==> config.mk <==
export PLATFORM = ihp-sg13g2
export DESIGN_NAME = hdmi_video_formatter_flat
export DESIGN_NICKNAME = d
export VERILOG_FILES = /design/src/rtl/hdmi_fmt_pkg.sv /design/src/rtl/hdmi_video_formatter_if.sv /design/src/rtl/video_timing_measure.sv /design/src/rtl/hdmi_video_formatter.sv /design/src/flat_wrapper.sv
export SDC_FILE = /design/constraint.sdc
export NUM_CORES = 1
export LEC_CHECK = 0
export ABC_AREA = 1
export CAP_MARGIN = 10
export CORE_ASPECT_RATIO = 0.7
export CORE_UTILIZATION = 35
export DETAILED_ROUTE_END_ITERATION = 6
export DONT_BUFFER_PORTS = 1
export GPL_TIMING_DRIVEN = 0
export PLACE_DENSITY = 0.62
export RECOVER_POWER = 50
export SLEW_MARGIN = 20
export SYNTH_ARGS = -nofsm -noshare
export SYNTH_HDL_FRONTEND = slang
export SYNTH_SLANG_ARGS = --single-unit
export TNS_END_PERCENT = 10
==> constraint.sdc <==
create_clock -name clk -period 1.4 [get_ports clk]
set_input_delay 0.35 -clock clk [delete_from_list [all_inputs] [get_ports clk]]
set_output_delay 0.35 -clock clk [all_outputs]
set_load 0.02 [all_outputs]
==> src/rtl/hdmi_fmt_pkg.sv <==
// rtl/hdmi_fmt_pkg.sv - shared mode encodings, pipeline depth and colour-bar tables
package hdmi_fmt_pkg;

  typedef enum logic [1:0] {
    MODE_DDR422 = 2'd0,
    MODE_SDR16  = 2'd1,
    MODE_BARS   = 2'd2,
    MODE_BLANK  = 2'd3
  } mode_e;

  localparam int FMT_LATENCY = 2;

  // 8-bit BT.601 levels, white..black; scaled to DATA_W by MSB alignment at use
  localparam logic [7:0] BAR_Y  [8] = '{8'd235, 8'd210, 8'd170, 8'd145, 8'd106, 8'd81,  8'd41,  8'd16};
  localparam logic [7:0] BAR_CB [8] = '{8'd128, 8'd16,  8'd166, 8'd54,  8'd202, 8'd90,  8'd240, 8'd128};
  localparam logic [7:0] BAR_CR [8] = '{8'd128, 8'd146, 8'd16,  8'd34,  8'd222, 8'd240, 8'd110, 8'd128};

endpackage

==> src/rtl/hdmi_video_formatter_if.sv <==
// rtl/hdmi_video_formatter_if.sv - pixel-side input and pad-side output bundle of the formatter
interface hdmi_video_formatter_if #(
  parameter int DATA_W = 8,
  parameter int OUT_W  = 16
);
  logic [DATA_W-1:0] y;
  logic [DATA_W-1:0] c;
  logic              hsync_in;
  logic              vsync_in;
  logic              de_in;
  logic [OUT_W-1:0]  d_rise;
  logic [OUT_W-1:0]  d_fall;
  logic              de_out;
  logic              hsync_out;
  logic              vsync_out;

  modport master (
    output y, c, hsync_in, vsync_in, de_in,
    input  d_rise, d_fall, de_out, hsync_out, vsync_out
  );

  modport slave (
    input  y, c, hsync_in, vsync_in, de_in,
    output d_rise, d_fall, de_out, hsync_out, vsync_out
  );
endinterface

==> src/rtl/video_timing_measure.sv <==
// rtl/video_timing_measure.sv - frame start detect, pixel/line counting and frame geometry latch
module video_timing_measure #(
  parameter int CNT_W = 12
) (
  input  logic             clk,
  input  logic             reset,
  input  logic             vsync_in,
  input  logic             de_in,
  output logic             fs,
  output logic [CNT_W-1:0] pix_cnt,
  output logic [CNT_W-1:0] active_width,
  output logic [CNT_W-1:0] active_height,
  output logic             timing_stable
);

  localparam logic [CNT_W-1:0] CNT_MAX = '1;

  logic             vs_q;
  logic             de_q;
  logic             de_fall;
  logic [CNT_W-1:0] line_w;
  logic [CNT_W-1:0] line_cnt;
  logic [CNT_W-1:0] line_w_next;
  logic [CNT_W-1:0] line_cnt_next;

  assign fs      = vsync_in & ~vs_q;
  assign de_fall = ~de_in & de_q;

  // A line ending on the frame-start cycle still belongs to the frame being closed
  always_comb begin
    line_w_next   = line_w;
    line_cnt_next = line_cnt;
    if (de_fall) begin
      line_w_next = pix_cnt;
      if (line_cnt != CNT_MAX) line_cnt_next = line_cnt + CNT_W'(1);
    end
  end

  always_ff @(posedge clk) begin
    if (reset) begin
      vs_q          <= 1'b0;
      de_q          <= 1'b0;
      pix_cnt       <= '0;
      line_w        <= '0;
      line_cnt      <= '0;
      active_width  <= '0;
      active_height <= '0;
      timing_stable <= 1'b0;
    end else begin
      vs_q   <= vsync_in;
      de_q   <= de_in;
      line_w <= line_w_next;
      if (de_in) begin
        if (pix_cnt != CNT_MAX) pix_cnt <= pix_cnt + CNT_W'(1);
      end else if (de_fall) begin
        pix_cnt <= '0;
      end
      if (fs) begin
        active_width  <= line_w_next;
        active_height <= line_cnt_next;
        timing_stable <= (line_w_next == active_width) && (line_cnt_next == active_height) &&
                         (line_w_next != '0) && (line_cnt_next != '0);
        line_cnt      <= '0;
      end else begin
        line_cnt <= line_cnt_next;
      end
    end
  end

endmodule

==> src/rtl/hdmi_video_formatter.sv <==
// rtl/hdmi_video_formatter.sv - mode-selectable DDR/SDR/bars/blank formatter feeding the ADV7511 pads
module hdmi_video_formatter
  import hdmi_fmt_pkg::*;
#(
  parameter int DATA_W    = 8,
  parameter int OUT_W     = 16,
  parameter int HS_POL    = 1,
  parameter int VS_POL    = 1,
  parameter int CNT_W     = 12,
  parameter int BAR_SHIFT = 4
) (
  input  logic                clk,
  input  logic                reset,
  hdmi_video_formatter_if.slave vid,
  input  logic [1:0]          mode,
  output logic [1:0]          mode_active,
  output logic [CNT_W-1:0]    active_width,
  output logic [CNT_W-1:0]    active_height,
  output logic                timing_stable
);

  localparam logic             HS_ACT    = 1'(HS_POL);
  localparam logic             VS_ACT    = 1'(VS_POL);
  localparam logic [OUT_W-1:0] DATA_MASK = ~({OUT_W{1'b1}} >> DATA_W);

  logic             fs;
  logic [CNT_W-1:0] pix_cnt;
  logic             unused_pix;
  mode_e            mode_eff;
  logic [2:0]       bar;
  logic [OUT_W-1:0] rise_c;
  logic [OUT_W-1:0] fall_c;

  logic [OUT_W-1:0] rise_q [FMT_LATENCY];
  logic [OUT_W-1:0] fall_q [FMT_LATENCY];
  logic             de_q   [FMT_LATENCY];
  logic             hs_q   [FMT_LATENCY];
  logic             vs_q   [FMT_LATENCY];

  video_timing_measure #(.CNT_W(CNT_W)) u_measure (
    .clk           (clk),
    .reset         (reset),
    .vsync_in      (vid.vsync_in),
    .de_in         (vid.de_in),
    .fs            (fs),
    .pix_cnt       (pix_cnt),
    .active_width  (active_width),
    .active_height (active_height),
    .timing_stable (timing_stable)
  );

  assign unused_pix = ^pix_cnt;

  function automatic logic [OUT_W-1:0] bar_scale(input logic [7:0] v);
    return (OUT_W'(v) << (OUT_W - 8)) & DATA_MASK;
  endfunction

  // The frame-start cycle itself is already formatted in the newly requested mode
  assign mode_eff = mode_e'(fs ? mode : mode_active);
  assign bar      = pix_cnt[BAR_SHIFT+2:BAR_SHIFT];

  always_comb begin
    rise_c = '0;
    fall_c = '0;
    if (vid.de_in) begin
      case (mode_eff)
        MODE_DDR422: begin
          rise_c = OUT_W'(vid.y) << (OUT_W - DATA_W);
          fall_c = OUT_W'(vid.c) << (OUT_W - DATA_W);
        end
        MODE_SDR16: begin
          rise_c = OUT_W'({vid.y, vid.c}) << (OUT_W - 2*DATA_W);
          fall_c = OUT_W'({vid.y, vid.c}) << (OUT_W - 2*DATA_W);
        end
        MODE_BARS: begin
          rise_c = bar_scale(BAR_Y[bar]);
          fall_c = bar_scale(pix_cnt[0] ? BAR_CR[bar] : BAR_CB[bar]);
        end
        default: begin
          rise_c = '0;
          fall_c = '0;
        end
      endcase
    end
  end

  always_ff @(posedge clk) begin
    if (reset) begin
      mode_active <= MODE_BLANK;
      for (int i = 0; i < FMT_LATENCY; i++) begin
        rise_q[i] <= '0;
        fall_q[i] <= '0;
        de_q[i]   <= 1'b0;
        hs_q[i]   <= ~HS_ACT;
        vs_q[i]   <= ~VS_ACT;
      end
    end else begin
      if (fs) mode_active <= mode;
      rise_q[0] <= rise_c;
      fall_q[0] <= fall_c;
      de_q[0]   <= vid.de_in;
      hs_q[0]   <= vid.hsync_in ~^ HS_ACT;
      vs_q[0]   <= vid.vsync_in ~^ VS_ACT;
      for (int i = 1; i < FMT_LATENCY; i++) begin
        rise_q[i] <= rise_q[i-1];
        fall_q[i] <= fall_q[i-1];
        de_q[i]   <= de_q[i-1];
        hs_q[i]   <= hs_q[i-1];
        vs_q[i]   <= vs_q[i-1];
      end
    end
  end

  assign vid.d_rise    = rise_q[FMT_LATENCY-1];
  assign vid.d_fall    = fall_q[FMT_LATENCY-1];
  assign vid.de_out    = de_q[FMT_LATENCY-1];
  assign vid.hsync_out = hs_q[FMT_LATENCY-1];
  assign vid.vsync_out = vs_q[FMT_LATENCY-1];

endmodule

==> src/flat_wrapper.sv <==
// flat-port wrapper written by rule: the top's interface ports become plain ports
module hdmi_video_formatter_flat import hdmi_fmt_pkg::*;
#(
  parameter int DATA_W    = 8,
  parameter int OUT_W     = 16,
  parameter int HS_POL    = 1,
  parameter int VS_POL    = 1,
  parameter int CNT_W     = 12,
  parameter int BAR_SHIFT = 4
)
  (clk, reset, mode, mode_active, active_width, active_height, timing_stable, vid_y, vid_c, vid_hsync_in, vid_vsync_in, vid_de_in, vid_d_rise, vid_d_fall, vid_de_out, vid_hsync_out, vid_vsync_out);
  hdmi_video_formatter_if #(.DATA_W(DATA_W), .OUT_W(OUT_W)) vid_i ();
  input  logic clk;
  input  logic reset;
  input  logic [1:0] mode;
  output logic [1:0] mode_active;
  output logic [CNT_W-1:0] active_width;
  output logic [CNT_W-1:0] active_height;
  output logic timing_stable;
  input wire logic [$bits(vid_i.y)-1:0] vid_y;
  input wire logic [$bits(vid_i.c)-1:0] vid_c;
  input wire logic [$bits(vid_i.hsync_in)-1:0] vid_hsync_in;
  input wire logic [$bits(vid_i.vsync_in)-1:0] vid_vsync_in;
  input wire logic [$bits(vid_i.de_in)-1:0] vid_de_in;
  output wire logic [$bits(vid_i.d_rise)-1:0] vid_d_rise;
  output wire logic [$bits(vid_i.d_fall)-1:0] vid_d_fall;
  output wire logic [$bits(vid_i.de_out)-1:0] vid_de_out;
  output wire logic [$bits(vid_i.hsync_out)-1:0] vid_hsync_out;
  output wire logic [$bits(vid_i.vsync_out)-1:0] vid_vsync_out;
  assign vid_i.y = vid_y;
  assign vid_i.c = vid_c;
  assign vid_i.hsync_in = vid_hsync_in;
  assign vid_i.vsync_in = vid_vsync_in;
  assign vid_i.de_in = vid_de_in;
  assign vid_d_rise = vid_i.d_rise;
  assign vid_d_fall = vid_i.d_fall;
  assign vid_de_out = vid_i.de_out;
  assign vid_hsync_out = vid_i.hsync_out;
  assign vid_vsync_out = vid_i.vsync_out;
  hdmi_video_formatter #(.DATA_W(DATA_W), .OUT_W(OUT_W), .HS_POL(HS_POL), .VS_POL(VS_POL), .CNT_W(CNT_W), .BAR_SHIFT(BAR_SHIFT)) u_core (.clk(clk), .reset(reset), .vid(vid_i), .mode(mode), .mode_active(mode_active), .active_width(active_width), .active_height(active_height), .timing_stable(timing_stable));
endmodule
==> results of run 1 <==
state kept, by name, indices dropped and copies added (netlist names):
register and count:
u_core.de_q 2, u_core.fall_q 32, u_core.hs_q 2, u_core.mode_active 2, u_core.rise_q 16, u_core.u_measure.active_height 12
u_core.u_measure.active_width 12, u_core.u_measure.line_cnt 12, u_core.u_measure.line_w 12, u_core.u_measure.pix_cnt 12, u_core.u_measure.timing_stable 1, u_core.vs_q 2
cell type report:
class | count | area (sq um) | area share [%]
sequential | 117 | 5730 | 41.9
multi-input combinational | 439 | 3940 | 28.8
clock buffer | 49 | 1500 | 11.0
tie | 117 | 849 | 6.21
timing repair buffer | 59 | 633 | 4.63
buffer | 55 | 570 | 4.17
inverter | 63 | 381 | 2.79
clock inverter | 11 | 59.9 | 0.438
cell usage after synthesis, types with 4 or more instances:
cell      number  area, sq um
a21oi_1       39          354
a22oi_1        4         43.4
a221oi_1       5         72.6
buf_8          5          118
nor2b_1       32          290
nand3_1       44          399
nand2_2        9         98.0
nor2_2         8         87.1
o21ai_1       35          318
dfrbpq_1     117         5730
nand4_1        4         43.5
buf_1         45          327
nand2_1      159         1150
nor3_1        14          127
nand2b_1      11         99.8
nor2_1        57          414
and3_1         9          114
inv_1         58          316
per-stage QoR:
stage | total power [uW] | utilization [%]
finish | 9730 | 47.7
global route | 10000 | 47.7
CTS | 9750 | 47.1
detailed placement | 4940 | 39.9
global placement | 4920 | 39.3
floorplan | 4850 | -
where the power goes:
| group | switching, uW | internal (uW) |
|---|---|---|
| clock network | 1340 | 3400 |
| logic | 232 | 142 |
| registers | 19.5 | 4590 |
how the worst max path moves through the flow:
stage / from / end / cells after the start
6_report: u_core.de_q[0][0] / u_core.u_measure.timing_stable / 14
5_1_grt: u_core.de_q[0][0] / u_core.u_measure.timing_stable / 14
4_1_cts: u_core.de_q[0][0] / u_core.u_measure.timing_stable / 15
3_5_place_dp: vid_vsync_in / u_core.rise_q[0][14] / 14
3_3_place_gp: vid_vsync_in / u_core.fall_q[0][11] / 10
2_1_floorplan: vid_de_in / u_core.u_measure.timing_stable / 15
routing by layer:
metal   track usage, %  routed length [microns]  share of wire, %  up-vias
Metal1               -                        -                 -     2571
Metal2            15.5                    10900                50     2060
Metal3            12.2                    10500                49       65
Metal4               0                      245               1.1        0
Metal5               0                        0                 0        -
cells by family (layout without fill, tap and decap cells):
group	Yosys count	in the layout	synth area share, %
AOI/OAI and AO/OA	83	83	7.60
buffers and inverters	118	237	8.43
other	1	117	0.0701
DFF	117	117	55.3
and+or+nand+nor	350	350	27.7
xor gates and xnor gates	6	6	0.841
repair_timing:
| action | CTS | global route |
|---|---|---|
| pin swaps | 29 | 14 |
| gates resized for setup | 56 | 27 |
| hold buffers | 0 | 0 |
| setup endpoints to repair | 45 | 48 |
| setup buffers | 30 | 11 |
==> results.json, run 1 <==
{
  "drt_wl_total_mm": 21.6,
  "die_w_microns": 241,
  "worstSetupStartpointType": "flip-flop",
  "path_buf_inv": 2,
  "first_pass_iters": 4,
  "grt_pass1_wl_mm": 33.0,
  "rr_worst_depth": 14,
  "fin_setup_tns_ps": -246,
  "vias": 4696,
  "reg2reg_to": "u_core.u_measure.timing_stable",
  "slew_headroom_pct": 83.7,
  "gp_congestion": 0.461,
  "drv_fanout": 1,
  "grt_use_total_pct": 6.85,
  "post-route-period-util_pct": 110,
  "end_kind": "flip-flop",
  "cpLargestDelayFamily": "simple AND/OR/NAND/NOR gates",
  "min-delay-start": "vid_hsync_in",
  "worst_path_largest_cell_delay_ps": 210,
  "vias_per_cell": 5.16,
  "clockBufferDepth": 3,
  "clock-root-buffer": "buf_8",
  "status": "finished, violations left",
  "placementRows": 37,
  "netlist_instances": 675,
  "p_leak_uw": 1.02,
  "drt_iter0_drc": 182,
  "nWellTaps": 0,
  "syn_area_per_cell_sq_um": 15.3,
  "core_sq_mm": 0.0287,
  "violations": "fanout limit, setup timing",
  "hold_viol_final": 0,
  "dp_slack_ps": -645,
  "ys_seq_area_share_pct": 55.3,
  "ys_ff_latch": 117,
  "fill_cells": 1685,
  "clock-sinks": 117,
  "yosysUniqueCellTypes": 28,
  "drive_above_1_share_pct": 17.4,
  "cts_htree_levels": 5,
  "finalInstanceArea_sq_mm": 0.0137,
  "hold_end": "u_core.hs_q[0][0]",
  "initial_core_util_pct": 36.1,
  "path_clk_slew_ps": 20,
  "cp_max_fo": 5,
  "hold_path.class": "in -> reg",
  "place_area_sq_mm": 0.0114,
  "finalCriticalPeriod_ps": 1540,
  "insertion_delay_ps": 370,
  "final_cell_mix": "128 x nand2_1, 117 x tiehi, 116 x dfrbpq_1",
  "whs_path_depth": 1,
  "hold_ws_ps": 69.1,
  "die-area_sq_mm": 0.0430,
  "antenna_found_initial": 0,
  "fmax_ghz": 0.649,
  "gr-total-overflow": 0,
  "power.density_mw_per_mm2": 712,
  "die_h_microns": 179,
  "dp.cells": 813,
  "hpwl_mm": 16.4,
  "vdd_drop_max_mv": 18.0,
  "grt_pass1_vias": 4897,
  "io_buffers": 0,
  "crit_required_ps": 1630,
  "routedWlPerCell_microns": 23.8,
  "layout_commonest_cell": "nand2_1",
  "worstPathCellList": "buf_8 -> buf_2 -> nand3_1 -> nand2_1 -> nand2_1 -> nand2_1 -> nand3_1 -> nor2_2 -> nand2_2 -> nor2_2 -> nand2_1 -> nor2_1 -> nand3_1 -> nand2_1",
  "regToRegSetupSlack_ps": -140,
  "r2r-start": "u_core.de_q[0][0]",
  "area_growth_pct": 32.0,
  "drc": 0,
  "yosys_warnings": 1,
  "critical_path_arrival_ps": 1770,
  "finalSetupViolCount": 12,
  "syn_area_sq_mm": 0.0104,
  "synthFlopType": "dfrbpq_1",
  "layout.nets": 924,
  "cp_slowest_cell": "nand3_1",
  "skew_ps": 21.3,
  "cpMostUsedCell": "nand2_1",
  "critical_path_class": "reg -> reg",
  "slew_viol_final": 0,
  "maxCapViolations": 0,
  "io_pins": 85,
  "worst_slack_ps": -140,
  "stdcell_count": 910,
  "tritoncts": "built",
  "worst_slew_pin_slew_ps": 409,
  "rsz0062_at_grt": "true",
  "num_antenna_cells": 0,
  "antenna_left": 0,
  "cts_buffers": 49,
  "grt_max_degree": 17
}
Note: power is estimated with default switching activity, not from simulation.
==> inputs of run 2 (changes only) <==
--- a/config.mk
+++ b/config.mk
@@ -6,13 +6,11 @@
 export NUM_CORES = 1
 export LEC_CHECK = 0
 export ABC_AREA = 1
-export CAP_MARGIN = 10
-export CORE_ASPECT_RATIO = 0.7
-export CORE_UTILIZATION = 35
+export CORE_UTILIZATION = 55
 export DETAILED_ROUTE_END_ITERATION = 6
 export DONT_BUFFER_PORTS = 1
 export GPL_TIMING_DRIVEN = 0
-export PLACE_DENSITY = 0.62
+export PLACE_DENSITY = 0.87
 export RECOVER_POWER = 50
 export SLEW_MARGIN = 20
 export SYNTH_ARGS = -nofsm -noshare
==> run 2 against run 1 <==
- the run still ends with fanout limit, setup timing unresolved
- sequential share of layout area rose by 1.7 points
- register-to-register slack barely moved
- non-clock buffer count rose by 14
- cell count rose by 1.5%
- first-iteration DRC count rose to 2.6 times the previous value
- utilization rose by 25 points
- combinational power fell by 2%
- critical path type unchanged
- largest power group is now registers
==> results.json, run 2 (synthesis gave the netlist of run 1 again) <==
{
  "regMostFlops": "u_core.fall_q",
  "drt_iter0_drc": 465,
  "maxCapViolations": 0,
  "hold_ws_ps": 31.8,
  "io_buffers": 0,
  "fmax_ghz": 0.644,
  "vias_per_cell": 5.85,
  "tritoncts": "built",
  "drv_fanout": 1,
  "layout.nets": 938,
  "num_antenna_cells": 0,
  "clockBufferDepth": 3,
  "finalCriticalPeriod_ps": 1550,
  "critical_path_class": "reg -> reg",
  "seqCellArea_sq_mm": 0.00574,
  "die_w_microns": 172,
  "drive_above_1_share_pct": 19.5,
  "vias": 5406,
  "path_clk_slew_ps": 40,
  "placementRows": 35,
  "gp_congestion": 0.466,
  "first_pass_iters": 5,
  "area_growth_pct": 27.0,
  "drc": 0,
  "p_leak_uw": 0.402,
  "worst_slew_pin_slew_ps": 358,
  "die-area_sq_mm": 0.0297,
  "die_h_microns": 172,
  "hpwl_mm": 15.4,
  "grt_pass1_vias": 5015,
  "gr-total-overflow": 0,
  "cts_buffers": 49,
  "antenna_left": 0,
  "grt_use_total_pct": 10.3,
  "clock-sinks": 117,
  "final_cell_mix": "117 x nand2_1, 117 x tiehi, 113 x dfrbpq_1",
  "cp_max_fo": 5,
  "vdd_drop_max_mv": 10.9,
  "violations": "fanout limit, setup timing",
  "fin_setup_tns_ps": -266,
  "core_sq_mm": 0.0181,
  "hold_end": "u_core.fall_q[0][7]",
  "r2r-start": "u_core.de_q[0][0]",
  "reg2reg_to": "u_core.u_measure.timing_stable",
  "hold_path.class": "in -> reg",
  "end_kind": "flip-flop",
  "nWellTaps": 0,
  "initial_core_util_pct": 57.2,
  "finalSetupViolCount": 6,
  "power.density_mw_per_mm2": 589,
  "hold_viol_final": 0,
  "antenna_found_initial": 0,
  "largest_register_ffs": 32,
  "post-route-period-util_pct": 111,
  "skew_ps": 9.03,
  "whs_path_depth": 1,
  "clock-root-buffer": "buf_4",
  "slew_headroom_pct": 85.7,
  "slew_viol_final": 0,
  "drt_wl_total_mm": 23.5,
  "rr_worst_depth": 13,
  "crit_required_ps": 1700,
  "rsz0062_at_grt": "true",
  "worst_slack_ps": -152,
  "power.total_uw": 7750,
  "grt_max_degree": 17,
  "fill_cells": 765,
  "status": "finished, violations left",
  "regToRegSetupSlack_ps": -150,
  "cts_htree_levels": 5,
  "worstSetupStartpointType": "flip-flop",
  "insertion_delay_ps": 420,
  "critical_path_arrival_ps": 1860,
  "multiInputGateArea_sq_mm": 0.00401,
  "min-delay-start": "vid_c[7]",
  "routedWlPerCell_microns": 25.4,
  "io_pins": 85,
  "grt_pass1_wl_mm": 34.2,
  "reg_top3": "u_core.fall_q (32), u_core.rise_q (16)"
}
## run 2: cell type report
| type | instances | share of cell area (%) |
|---|---|---|
| inverters | 63 | 2.87 |
| clock inverters | 11 | 0.455 |
| multi-input cells | 439 | 30.5 |
| tie cells | 117 | 6.46 |
| clock buffers | 49 | 6.51 |
| flip-flops and latches | 117 | 43.6 |
| plain buffers | 53 | 3.85 |
| repair buffers | 75 | 5.77 |
## run 2: report_power, final
group / internal [uW] / switching (uW)
Clock: 1720 / 1060
Combinational: 129 / 238
Sequential: 4580 / 21.9
## run 2: how the worst max path moves through the flow
stage | slack [ps] | to | from | cells past startpoint
6_report | -150 | u_core.u_measure.timing_stable | u_core.de_q[0][0] | 13
5_1_grt | -250 | u_core.u_measure.timing_stable | u_core.de_q[0][0] | 15
4_1_cts | -140 | u_core.u_measure.timing_stable | u_core.de_q[0][0] | 15
3_5_place_dp | -560 | u_core.u_measure.timing_stable | vid_de_in | 16
3_3_place_gp | -300 | u_core.u_measure.line_cnt[9] | reset | 6
2_1_floorplan | -7 | u_core.u_measure.timing_stable | vid_de_in | 15
## run 2: what timing repair did
| action | in CTS | in global routing |
|---|---|---|
| cloned | 0 | 0 |
| gates resized for setup | 55 | 46 |
| pin swaps | 23 | 29 |
| endpoints found under the hold margin | 0 | 4 |
| setup buffers | 30 | 19 |
| setup endpoints to repair | 45 | 53 |
| hold buffers | 0 | 4 |
## run 2: stage by stage
step | setup WS [ps] | utilization, % | std cells | area (sq um)
after floorplan | -7.48 | - | 791 | 11300
after global routing | -253 | 72.7 | 924 | 13200
final | -152 | 72.7 | 924 | 13200
after CTS | -135 | 70.6 | 902 | 12800
after global placement | -300 | 62.3 | 791 | 11300
after detailed placement | -560 | 63.2 | 813 | 11400
## run 2: per-layer routing
| metal | track usage (%) | wire length (microns) | up-vias |
|---|---|---|---|
| Metal3 | 13.8 | 8760 | 364 |
| Metal4 | 1.07 | 2490 | 8 |
| Metal1 | - | - | 2606 |
| Metal2 | 27.8 | 12200 | 2428 |
| Metal5 | 0 | 41 | - |
## run 2: worst max-delay path: stages, from the launching register on
cell and delay [ps]:
dfrbpq_2 220, buf_1 150, nand3_1 220, nand2_1 120, nor2_1 50, nor2_1 60, nand3_1 110, nor2_2 100
nand2_2 70, nor2_2 80, nand2_2 70, nor2_2 70, nand3_1 80, nand2_1 50
